### config.mk
export PLATFORM = asap7
export DESIGN_NAME = uart_rx
export DESIGN_NICKNAME = d
export VERILOG_FILES = /design/src/rtl/uart_pkg.sv /design/src/rtl/uart_baud.sv /design/src/rtl/uart_rx.sv
export SDC_FILE = /design/constraint.sdc
export NUM_CORES = 1
export LEC_CHECK = 0
export ABC_AREA = 1
export BUFFER_PORTS_ARGS = -buffer_cell BUFx4_ASAP7_75t_R
export CORE_AREA = 0.8 0.8 14.5 14.7
export CORNER = BC
export DETAILED_ROUTE_END_ITERATION = 12
export DIE_AREA = 0 0 15.3 15.5
export HOLD_SLACK_MARGIN = 12.0
export PLACE_DENSITY = 0.49
export SYNTH_ARGS = -nofsm -noshare
export SYNTH_HDL_FRONTEND = slang
export SYNTH_HIERARCHICAL = 1
export SYNTH_MINIMUM_KEEP_SIZE = 0
export SYNTH_SLANG_ARGS = --single-unit
### constraint.sdc
# times in ps, capacitances in fF
create_clock -name clk -period 270 [get_ports clk]
set_input_delay 0 -clock clk [delete_from_list [all_inputs] [get_ports clk]]
set_output_delay 0 -clock clk [all_outputs]
set_load 5 [all_outputs]
### src/rtl/uart_pkg.sv
// Shared UART definitions: frame geometry, receiver state encoding and the
// 2-of-3 vote helper used by the receiver.
package uart_pkg;

  localparam int unsigned UART_DATA_BITS   = 8;
  localparam int unsigned UART_SYNC_STAGES = 2;

  typedef enum logic [1:0] {
    StIdle,
    StStart,
    StData,
    StStop
  } rx_state_e;

  function automatic logic maj3(input logic a, input logic b, input logic c);
    return (a & b) | (a & c) | (b & c);
  endfunction

endpackage

### src/rtl/uart_baud.sv
// 16x oversampling baud generator. One tick every cfg_div+1 clocks; the
// sample strobes mark ticks 6, 8, 10 and 16 of the current bit period.
module uart_baud (
  input  logic        clk,
  input  logic        rst_n,
  input  logic [15:0] cfg_div,
  input  logic        clear,
  output logic        baud_sample_6th,
  output logic        baud_sample_8th,
  output logic        baud_sample_10th,
  output logic        baud_sample_16th
);

  logic [15:0] div_cnt_q;
  logic [3:0]  sub_cnt_q;
  logic        tick;

  // >= keeps the prescaler bounded if cfg_div shrinks while counting
  assign tick = (div_cnt_q >= cfg_div);

  always_ff @(posedge clk or negedge rst_n) begin
    if (!rst_n) begin
      div_cnt_q <= '0;
      sub_cnt_q <= '0;
    end else if (clear) begin
      div_cnt_q <= '0;
      sub_cnt_q <= '0;
    end else begin
      div_cnt_q <= tick ? '0 : div_cnt_q + 16'd1;
      if (tick) sub_cnt_q <= sub_cnt_q + 4'd1;
    end
  end

  assign baud_sample_6th  = tick & (sub_cnt_q == 4'd5);
  assign baud_sample_8th  = tick & (sub_cnt_q == 4'd7);
  assign baud_sample_10th = tick & (sub_cnt_q == 4'd9);
  assign baud_sample_16th = tick & (sub_cnt_q == 4'd15);

endmodule

### src/rtl/uart_rx.sv
// UART receiver: synchronised line, 2-of-3 majority sampling, optional second
// stop bit and a single-entry valid/ready output holding register.
module uart_rx
  import uart_pkg::*;
(
  input  logic                      clk,
  input  logic                      rst_n,
  input  logic [15:0]               cfg_div,
  input  logic                      cfg_rxen,
  input  logic                      cfg_nstop,
  input  logic                      uart_rxd,
  output logic                      rx_valid,
  output logic [UART_DATA_BITS-1:0] rx_data,
  output logic                      rx_frame_err,
  input  logic                      rx_ready,
  output logic                      rx_overrun
);

  localparam int unsigned CntW = $clog2(UART_DATA_BITS);

  rx_state_e state_q, state_d;

  logic [UART_SYNC_STAGES-1:0] sync_q;
  logic                        rxd_s, rxd_prev_q;
  logic [2:0]                  votes_q;
  logic [UART_DATA_BITS-1:0]   shift_q;
  logic [CntW-1:0]             bit_cnt_q;
  logic                        stop_cnt_q;
  logic                        ferr_q;
  logic                        valid_q, ferr_out_q, overrun_q;
  logic [UART_DATA_BITS-1:0]   data_q;

  logic s6, s8, s10, s16;
  logic start_edge, bit_maj, stop_maj, last_bit, last_stop;
  logic baud_clear, shift_en, stop_eval, frame_done, load;

  uart_baud u_baud (
    .clk              (clk),
    .rst_n            (rst_n),
    .cfg_div          (cfg_div),
    .clear            (baud_clear),
    .baud_sample_6th  (s6),
    .baud_sample_8th  (s8),
    .baud_sample_10th (s10),
    .baud_sample_16th (s16)
  );

  assign rxd_s      = sync_q[UART_SYNC_STAGES-1];
  assign start_edge = cfg_rxen & rxd_prev_q & ~rxd_s;
  assign bit_maj    = maj3(votes_q[0], votes_q[1], votes_q[2]);
  // Stop bits resolve at the 10th sample, so the live sample is the third vote
  assign stop_maj   = maj3(votes_q[0], votes_q[1], rxd_s);
  assign last_bit   = (bit_cnt_q == CntW'(UART_DATA_BITS - 1));
  assign last_stop  = ~cfg_nstop | stop_cnt_q;

  always_ff @(posedge clk or negedge rst_n) begin
    if (!rst_n) state_q <= StIdle;
    else        state_q <= state_d;
  end

  always_comb begin
    state_d = state_q;
    unique case (state_q)
      StIdle:  if (start_edge) state_d = StStart;
      StStart: if (s16) state_d = bit_maj ? StIdle : StData;
      StData:  if (s16 && last_bit) state_d = StStop;
      StStop:  if (s10 && last_stop) state_d = StIdle;
      default: state_d = StIdle;
    endcase
  end

  always_comb begin
    baud_clear = (state_q == StIdle) & start_edge;
    shift_en   = (state_q == StData) & s16;
    stop_eval  = (state_q == StStop) & s10;
    frame_done = stop_eval & last_stop;
    load       = frame_done & (~valid_q | rx_ready);
  end

  always_ff @(posedge clk or negedge rst_n) begin
    if (!rst_n) begin
      sync_q     <= '1;
      rxd_prev_q <= 1'b1;
      votes_q    <= '1;
      shift_q    <= '0;
      bit_cnt_q  <= '0;
      stop_cnt_q <= 1'b0;
      ferr_q     <= 1'b0;
    end else begin
      sync_q     <= {sync_q[UART_SYNC_STAGES-2:0], uart_rxd};
      rxd_prev_q <= rxd_s;
      if (s6)  votes_q[0] <= rxd_s;
      if (s8)  votes_q[1] <= rxd_s;
      if (s10) votes_q[2] <= rxd_s;
      if (baud_clear) begin
        bit_cnt_q  <= '0;
        stop_cnt_q <= 1'b0;
        ferr_q     <= 1'b0;
      end
      if (shift_en) begin
        shift_q   <= {bit_maj, shift_q[UART_DATA_BITS-1:1]};
        bit_cnt_q <= bit_cnt_q + 1'b1;
      end
      if (stop_eval) begin
        stop_cnt_q <= 1'b1;
        if (!stop_maj) ferr_q <= 1'b1;
      end
    end
  end

  always_ff @(posedge clk or negedge rst_n) begin
    if (!rst_n) begin
      valid_q    <= 1'b0;
      data_q     <= '0;
      ferr_out_q <= 1'b0;
      overrun_q  <= 1'b0;
    end else begin
      overrun_q <= frame_done & valid_q & ~rx_ready;
      if (load) begin
        valid_q    <= 1'b1;
        data_q     <= shift_q;
        ferr_out_q <= ferr_q | ~stop_maj;
      end else if (valid_q && rx_ready) begin
        valid_q <= 1'b0;
      end
    end
  end

  assign rx_valid     = valid_q;
  assign rx_data      = data_q;
  assign rx_frame_err = ferr_out_q;
  assign rx_overrun   = overrun_q;

endmodule
==> results of run 1 <==
-- where the power goes --
part | total [W] | internal [W] | leakage, nW | switching (W)
Combinational | 0.000417 | 0.000199 | 29.0 | 0.000218
Clock | 0.000157 | 0.0000552 | 0.571 | 0.000102
Sequential | 0.000293 | 0.000252 | 5.58 | 0.0000408
Total | 0.000867 | 0.000507 | 35.2 | 0.000360
-- synthesized netlist by cell type (3+ instances only) --
cell | count | area (um2)
BUFx12f | 3 | 0.787
NOR2x2 | 12 | 1.75
NOR3x1 | 3 | 0.481
AND2x2 | 11 | 0.962
NAND2x2 | 5 | 0.729
NOR2x1 | 60 | 5.25
OAI21x1 | 36 | 4.20
NAND3x1 | 3 | 0.481
AND3x1 | 5 | 0.437
AOI21x1 | 20 | 2.33
BUFx3 | 4 | 0.350
XOR2x2 | 18 | 2.89
NAND2x1 | 46 | 4.02
XNOR2x2 | 14 | 2.25
AO21x1 | 15 | 1.31
INVx1 | 63 | 2.76
DFFASRHQNx1 | 52 | 19.7
-- worst register-to-register path: stages, from the launching register on --
cell,delay (ps)
DFFASRHQNx1,60
XNOR2x2,30
NOR2x1,11
NAND2x1,11
INVx1,9
AOI21x1,9
OAI21x1,15
AND3x1,26
INVx1,11
NOR2x1,18
BUFx3,24
NOR2x1,12
AOI21x1,10
-- final cells by class --
cell class | count | share of cell area, %
tap | 102 | 4.64
clock inverter | 2 | 0.295
clock buffer | 6 | 0.909
tie | 52 | 3.55
inverter | 66 | 4.61
multi-input combinational | 258 | 44.9
sequential | 52 | 30.7
timing repair buffer | 73 | 10.4
-- metrics by stage --
stage	std cells	worst slack [ps]	hold slack, ps	instance area (um2)
floorplan	439	1.11	-25.8	55.3
global placement	583	14.0	6.35	61.9
detailed placement	583	10.9	6.30	61.9
CTS	611	9.90	14.2	64.2
global route	611	0.734	15.4	64.2
finish	611	10.6	7.01	64.2
-- cell usage in the layout (no fill, tap or decap) --
cell type	n
MAJx2	2
INVx4	2
DFFASRHQNx1	52
NOR3x1	3
XNOR2x1	1
NOR2x1	60
INVx5	1
BUFx3	19
BUFx6f	2
OR4x1	1
NOR3x2	1
NAND3x2	1
AO21x1	15
OR3x1	1
XNOR2x2	14
TIEHIx1	52
NOR2x2	12
AND2x2	11
BUFx2	21
OAI22x1	2
BUFx4	37
AND3x1	4
AOI21x1	20
INVx1	63
NAND3x1	3
OR2x6	1
NAND2x1	46
OAI21x1	36
AND3x2	1
INVx2	2
NAND2x2	5
XOR2x2	18
-- how the worst max path moves through the flow --
stage / startpoint / to / cells after the start
3_3_place_gp: u_baud/div_cnt_q[6] / bit_cnt_q[0] / 12
4_1_cts: u_baud/div_cnt_q[6] / bit_cnt_q[0] / 12
6_report: u_baud/div_cnt_q[6] / bit_cnt_q[0] / 12
5_1_grt: u_baud/div_cnt_q[6] / bit_cnt_q[0] / 12
2_1_floorplan: u_baud/div_cnt_q[6] / bit_cnt_q[1] / 13
3_5_place_dp: u_baud/div_cnt_q[6] / bit_cnt_q[0] / 12
-- state kept, by name, indices dropped and copies added (netlist names) --
signal,flops
rx_frame_err,1
u_baud/sub_cnt_q,4
state_q,2
stop_cnt_q,1
u_baud/div_cnt_q,16
rx_data,8
rxd_prev_q,1
bit_cnt_q,3
votes_q,3
ferr_q,1
rx_valid,1
sync_q,2
shift_q,8
rx_overrun,1
-- cells by family (layout without fill, tap and decap cells) --
| logic type | after synthesis | after routing | share of synthesized area [%] |
|---|---|---|---|
| adders and majority gates | 2 | 2 | 0.494 |
| other | 2 | 52 | 0.165 |
| DFF | 52 | 52 | 37.1 |
| and+or+nand+nor | 150 | 150 | 28.4 |
| xor gates and xnor gates | 33 | 33 | 9.99 |
| buffers and inverters | 77 | 147 | 8.54 |
| AOI/OAI and AO/OA | 73 | 73 | 15.3 |
-- layer usage --
layer / up-vias / share of wire [%]
M3: 63 / 52
M7: - / 0
M2: 1787 / 41
M4: 22 / 4.4
M5: 0 / 2.8
M1: 1362 / -
M6: 0 / 0
==> impl_metrics.ini, run 1 <==
[place]
gp_congestion = 0.517
dp_hpwl_um = 643
port-buffer-count = 32

[drt]
wl_m2_um = 330
totalWireLength_um = 810
dr_total_vias = 3234
dr.pass1.iters = 2
wl_m4_um = 36
via_per_inst = 5.29
routedWlPerCell_um = 1.33
wl_m3_um = 420
initialDrtViolationCount = 35
drc = 0
drtAntennaViolNets = 0

[cts]
numCtsBuffers = 5
cts_sinks = 52
post_cts.repair.setup_buffers = 0
clockBufferDepth = 2
cts_root_buf = BUFx4
clk_latency_ps = 46
cts_tree = done
cts_hold_buffers = 20
post_cts_resized = 0
path_clk_slew_ps = 23
htree_levels = 2

[layout]
multi_input_area_um2 = 28.8
drive_above_1_share_pct = 29.5
fin_nets = 530
fillers = 957
utilization_pct = 34.1
areaGrowthSynthToFinish_pct = 20.8
seqCellArea_um2 = 19.7
diodes = 0

[global_routing]
grt_max_degree = 53
gr-usage-all-layers_pct = 4.65
use_m2_pct = 10.2
gr-usage-m4_pct = 1.44
grt-ovfl-total = 0
grt_pass1_vias = 3252
grt_busiest_layer = M2
m3_usage_pct = 9.49
grt_pass1_wl_um = 1430

[yosys]
synth.distinct_cells = 30
synth-seq-cells = 52
synth_area_um2 = 53.1
async_reset_ff_share_pct = 100
synth.yosys.warnings = 33
syn_inst = 389
avgSynthCellArea_um2 = 0.137
ys.flop_type = DFFASRHQNx1
seq_area_frac_synth_pct = 37.1

[critical_path]
r2r_slack_ps = 11
slowest_delay_ps = 60
critical_path.top_delay_family = simple AND/OR/NAND/NOR gates
path_buf_inv = 3
path_cells = XNOR2x2 > NOR2x1 > NAND2x1 > INVx1 > AOI21x1 > OAI21x1 > AND3x1 > INVx1 > NOR2x1 > BUFx3 > NOR2x1 > AOI21x1
path_max_fanout = 9
reg2reg_depth = 12
critPathArrivalTime_ps = 292
critPathSlowestCell = DFFASRHQNx1
crit_top_cell = NOR2x1
crit_required_ps = 302
critPathLaunchType = register
cp-end-kind = register
r2r-end = bit_cnt_q[0]
path_class = register to register
r2r_start = u_baud/div_cnt_q[6]

[timing]
setup_violations = 0
post-route-period-util_pct = 96.1
worst_pin_slew_ps = 220
slew_headroom_pct = 31.2
min_period_ps = 259
max_freq_mhz = 3850
hold_violations = 0
setup_tns_ps = 0
grt_setup_unrepaired = false
drv_slew = 0
clock_skew_ps = 3.56

[floorplanning]
rows = 51
die_w_um = 15.3
core-area_um2 = 188
die_area_um2 = 237
floorplan.initialDensity_pct = 28.2
ios = 33
die_y_um = 15.5

[power_and_ir_drop]
ir_drop_mv = 3.42
power.leakage_nw = 35.2
power_density_mw_per_mm2 = 13500
p_total_w = 0.000867

[status]
status = completed

[flow_run]
cap_violations = 0

[worst_hold_path]
holdCritPathClass = input pin to asynchronous set/reset pin
(Power assumes the default switching activity.)
==> inputs of run 2 (changes only) <==
--- a/config.mk
+++ b/config.mk
@@ -7,10 +7,10 @@
 export LEC_CHECK = 0
 export ABC_AREA = 1
 export BUFFER_PORTS_ARGS = -buffer_cell BUFx4_ASAP7_75t_R
-export CORE_AREA = 0.8 0.8 14.5 14.7
+export CORE_AREA = 0.8 0.8 16.1 13.3
 export CORNER = BC
 export DETAILED_ROUTE_END_ITERATION = 12
-export DIE_AREA = 0 0 15.3 15.5
+export DIE_AREA = 0 0 16.9 14.1
 export HOLD_SLACK_MARGIN = 12.0
 export PLACE_DENSITY = 0.49
 export SYNTH_ARGS = -nofsm -noshare
==> run 2 against run 1 <==
Net effect: clock skew barely moved; maximum frequency grew 1.1%; critical endpoint is now shift_q[1]; via count increased by 1.3%; hold slack better by 8.2 ps; flip-flop and latch count unchanged; critical path type unchanged; core utilization fell by 0.33 points; wire length is 4.4% higher; largest cell class unchanged; first-iteration DRC count decreased by 23%; final cell count decreased by 1.6%.
==> impl_metrics.ini, run 2 (same netlist as run 1, synthesis figures left out) <==
[status]
status = completed

[place]
port-buffer-count = 32
dp_slack_ps = 14.4
gp_congestion = 0.555
dp_hpwl_um = 670

[power_and_ir_drop]
power.leakage_nw = 35.3
p_total_w = 0.000877
power_density_mw_per_mm2 = 13700
ir_drop_mv = 4.23

[floorplanning]
core-area_um2 = 190
die_y_um = 14.1
die_w_um = 16.9
die_area_um2 = 238
rows = 46
floorplan.initialDensity_pct = 28.0
ios = 33

[drt]
dr.pass1.iters = 2
via_per_inst = 5.45
dr_total_vias = 3275
drc = 0
routedWlPerCell_um = 1.41
wl_m2_um = 379
totalWireLength_um = 846
wl_m4_um = 32
drtAntennaViolNets = 0
wl_m3_um = 407
initialDrtViolationCount = 27

[timing]
worst_pin_slew_ps = 186
fin_ws_ps = 13.3
timing.hold.ws_ps = 15.2
setup_tns_ps = 0
min_period_ps = 257
drv_slew = 0
hold_violations = 0
post-route-period-util_pct = 95.1
max_freq_mhz = 3900
grt_setup_unrepaired = false
clock_skew_ps = 3.51
setup_violations = 0
slew_headroom_pct = 42.0

[layout]
utilization_pct = 33.8
fillers = 910
drive_above_1_share_pct = 29.5
seqCellArea_um2 = 19.7
fin_nets = 530
mostFrequentLayoutCell = INVx1
largest-register = u_baud/div_cnt_q
diodes = 0
largest_reg_flops = 16
multi_input_area_um2 = 28.8
areaGrowthSynthToFinish_pct = 20.7
layout_common_cells = INVx1, NOR2x1, DFFASRHQNx1, TIEHIx1, NAND2x1

[global_routing]
grt_max_degree = 53
gr-usage-all-layers_pct = 4.68
grt-ovfl-total = 0
grt_pass1_vias = 3181
grt_pass1_wl_um = 1440

[cts]
numCtsBuffers = 5
cts_sinks = 52
path_clk_slew_ps = 23
clockBufferDepth = 2
htree_levels = 2
clk_latency_ps = 46
cts_root_buf = BUFx4
cts_tree = done

[critical_path]
reg2reg_depth = 12
path_max_fanout = 8
cp-end-kind = register
critPathLaunchType = register
path_class = register to register
crit_required_ps = 304
critPathArrivalTime_ps = 291

[flow_run]
cap_violations = 0

[worst_hold_path]
hold_path_depth = 6
holdCritPathClass = input pin to register
==> run 2: cell count changes in the layout (fill, tap and decap cells not counted), sizes merged <==
cell / before / now
CKINVDC: 0 / 1
BUF: 79 / 78
==> run 2: final timing paths <==
| path | from | to | slack (ps) |
|---|---|---|---|
| max in group asynchronous | rst_n | votes_q[1] | 183 |
| worst max-delay path | u_baud/div_cnt_q[6] | shift_q[1] | 13 |
| worst min register to register | sync_q[0] | sync_q[1] | 31 |
| min in group asynchronous | rst_n | bit_cnt_q[1] | 18 |
| worst min-delay path | uart_rxd | sync_q[0] | 15 |
| worst max register to register | u_baud/div_cnt_q[6] | shift_q[1] | 13 |
==> run 2: per-layer routing <==
metal / share of wire (%) / track usage (%)
M4: 3.8 / 1.28
M2: 45 / 11.0
M5: 3.2 / 1.36
M7: 0 / 0
M3: 48 / 9.18
M6: 0 / 0
==> run 2: per-stage QoR <==
| step | std cells | cell area, um2 |
|---|---|---|
| floorplan | 439 | 55.3 |
| global placement | 573 | 61.6 |
| detailed placement | 573 | 61.6 |
| CTS | 599 | 63.9 |
| global route | 601 | 64.1 |
| finish | 601 | 64.1 |
==> run 2: critical path: stages, from the launching register on <==
cell and delay, ps:
DFFASRHQNx1 52, XNOR2x2 29, NOR2x1 12, NAND2x1 11, INVx1 10, AOI21x1 9, OAI21x1 13, AND3x1 25
INVx1 15, NOR2x1 23, INVx2 20, NOR2x1 10, AO21x1 12
==> run 2: area by class of cell <==
cell class | instances | share of cell area (%)
multi-input combinational | 258 | 44.9
sequential | 52 | 30.8
timing repair buffer | 73 | 10.4
inverter | 66 | 4.62
tap | 92 | 4.19
tie | 52 | 3.55
clock inverter | 3 | 0.819
clock buffer | 5 | 0.796
==> run 2: where the power goes <==
group | switching (W) | internal [W] | leakage [nW] | total [W]
registers | 0.0000387 | 0.000252 | 5.58 | 0.000291
clock network | 0.000110 | 0.0000546 | 0.627 | 0.000164
logic | 0.000221 | 0.000200 | 29.1 | 0.000421
==> run 2: what timing repair did <==
item	CTS	global route
resized for setup	0	0
endpoints found under the setup margin	0	4
hold buffers	18	0
setup buffers	0	2
endpoints found under the hold margin	73	0
==> inputs of run 3 (changes only) <==
--- a/config.mk
+++ b/config.mk
@@ -7,14 +7,12 @@
 export LEC_CHECK = 0
 export ABC_AREA = 1
 export BUFFER_PORTS_ARGS = -buffer_cell BUFx4_ASAP7_75t_R
-export CORE_AREA = 0.8 0.8 16.1 13.3
+export CORE_AREA = 0.8 0.8 14.8 12.2
 export CORNER = BC
 export DETAILED_ROUTE_END_ITERATION = 12
-export DIE_AREA = 0 0 16.9 14.1
+export DIE_AREA = 0 0 15.6 13
 export HOLD_SLACK_MARGIN = 12.0
 export PLACE_DENSITY = 0.49
 export SYNTH_ARGS = -nofsm -noshare
 export SYNTH_HDL_FRONTEND = slang
-export SYNTH_HIERARCHICAL = 1
-export SYNTH_MINIMUM_KEEP_SIZE = 0
 export SYNTH_SLANG_ARGS = --single-unit
==> run 3 against run 2 <==
Net effect: clock skew decreased by 0.21 ps; largest power group is now sequential cells; sequential power is 11% higher; worst setup slack improved by 8.2 ps; flip-flop and latch count is the same; via count fell by 12%; core utilization barely moved; sequential share of layout area increased by 6.1 points; combinational power is 40% lower; wire length down 17%; power decreased by 15%; synthesized cell count down 16%.
==> impl_metrics.ini, run 3 <==
[floorplanning]
rows = 42
die_w_um = 15.6
ios = 33
floorplan.initialDensity_pct = 28.1
die_y_um = 13
core-area_um2 = 159
die_area_um2 = 203

[timing]
drv_slew = 0
hold_violations = 0
max_freq_mhz = 4020
worst_pin_slew_ps = 185
min_period_ps = 248
clock_skew_ps = 3.30
fin_ws_ps = 21.5
post-route-period-util_pct = 92.0
setup_violations = 0
setup_tns_ps = 0
slew_headroom_pct = 42.1
grt_setup_unrepaired = false
timing.hold.ws_ps = 16.6

[critical_path]
path_max_fanout = 11
r2r_start = u_baud.div_cnt_q[3]
critPathArrivalTime_ps = 281
path_cells = XOR2x1 > NAND2x1 > OAI21x1 > NAND2x1 > AOI21x1 > NOR2x2 > NOR2x2 > NAND3x2 > BUFx3 > OAI21x1 > OAI21x1
critPathLaunchType = register
crit_top_cell = OAI21x1
critPathSlowestCell = DFFASRHQNx1
crit_required_ps = 302
startpoint = u_baud.div_cnt_q[3]
cp-end-kind = register
slowest_delay_ps = 62
path_class = register to register

[place]
port-buffer-count = 32
dp_slack_ps = 24.2
gp_congestion = 0.522
dp_hpwl_um = 534

[yosys]
synth.distinct_cells = 32
synth-seq-cells = 52
async_reset_ff_share_pct = 100
yosys.area_share.simple_pct = 25.6
synthAdderAreaFrac_pct = 1.76
synth_most_common_cell = INVx1
synth_area_um2 = 44.6
synth.yosys.warnings = 1
seq_area_frac_synth_pct = 44.2
synth_area_leaders = DFFASRHQNx1, NAND2x1, NOR2x1, OAI21x1, INVx1
ys.flop_type = DFFASRHQNx1
synth_comb_area_leader = simple AND/OR/NAND/NOR gates
synthTopCellsByCount = INVx1, DFFASRHQNx1, NAND2x1
avgSynthCellArea_um2 = 0.137
synthXorXnorAreaFrac_pct = 3.63
netlist.area_leader.share_pct = 44.2
yosysTopAreaCell = DFFASRHQNx1
syn_inst = 326
synth-compound-area-share_pct = 15.9

[layout]
fillers = 803
largest_reg_flops = 16
drive_above_1_share_pct = 22.9
largest-register = u_baud.div_cnt_q
mostFrequentLayoutCell = INVx1
areaGrowthSynthToFinish_pct = 19.9
diodes = 0
layout_common_cells = INVx1, DFFASRHQNx1, TIEHIx1, NAND2x1, BUFx4
utilization_pct = 33.7
fin_nets = 445

[cts]
cts_sinks = 52
htree_levels = 2
cts_root_buf = BUFx4
clockBufferDepth = 2
numCtsBuffers = 5
cts_tree = done
clk_latency_ps = 45
path_clk_slew_ps = 23

[drt]
wl_m2_um = 315
drtAntennaViolNets = 0
dr.pass1.iters = 2
dr_total_vias = 2876
drc = 0
totalWireLength_um = 700
via_per_inst = 5.66
initialDrtViolationCount = 45
routedWlPerCell_um = 1.38
top_layer_used = M5
wl_m4_um = 44
wl_m3_um = 329

[global_routing]
grt-ovfl-total = 0
grt_pass1_wl_um = 1200
grt_max_degree = 53
gr-usage-all-layers_pct = 4.54
grt_pass1_vias = 2731

[power_and_ir_drop]
power_density_mw_per_mm2 = 13900
power.leakage_nw = 26.9
ir_drop_mv = 3.21

[status]
status = completed

[worst_hold_path]
holdCritPathClass = input pin to register
worstHoldStart = rx_ready

[flow_run]
cap_violations = 0
[run 3: kinds of logic after synthesis]
kind of cell,Yosys count
AOI/OAI and AO/OA,63
xor gates and xnor gates,10
adders and majority gates,6
and+or+nand+nor,122
buffers and inverters,72
DFF,52
other,1
[run 3: repair_timing]
item / 4_1_cts / 5_1_grt
endpoints found under the hold margin: 64 / 0
setup buffers: 0 / 0
gates resized for setup: 0 / 0
hold buffers: 11 / 0
[run 3: worst paths after layout]
check,to,slack [ps],cells after the start
min in group asynchronous,rx_overrun,17,3
hold reg to reg,sync_q[1],31,1
setup / recovery,rx_data[5],22,11
hold / removal,rx_frame_err,17,5
max in group asynchronous,sync_q[0],180,3
setup reg to reg,rx_data[5],22,11
[run 3: per-stage QoR]
stage          std cells  cell area [um2]  total power (W)
2_1_floorplan        377             46.8         0.000545
3_3_place_gp         489             51.8         0.000579
3_5_place_dp         489             51.8         0.000581
4_1_cts              508             53.5         0.000750
5_1_grt              508             53.5         0.000774
6_report             508             53.5         0.000742
[run 3: critical path: cells and delay by family, from the launching register on]
kind | cells | cell delay, ps
buffers and inverters | 1 | 26
and+or+nand+nor | 5 | 74
AOI/OAI and AO/OA | 4 | 41
xor gates and xnor gates | 1 | 27
DFF | 1 | 62
[run 3: cell type report]
cell class                      instances  area, um2  area share, %
Inverter                               64       2.83           5.29
Sequential cell                        52       19.7           36.9
Timing Repair Buffer                   47       4.42           8.26
Multi-Input combinational cell        201       20.9           39.1
Tie cell                               52       2.27           4.25
Clock inverter                          2      0.175          0.327
Tap cell                               84       2.45           4.58
Clock buffer                            6      0.685           1.28
[run 3: power by group]
group	switching, W	internal [W]
logic	0.000126	0.000126
clock network	0.000100	0.0000667
registers	0.0000593	0.000264
total	0.000286	0.000457
[run 3: routing by layer]
layer	track usage [%]	vias to the layer above
M1	-	1157
M2	10.6	1609
M3	9.05	93
M4	1.69	17
M5	0.809	0
M6	0	0
M7	0	-
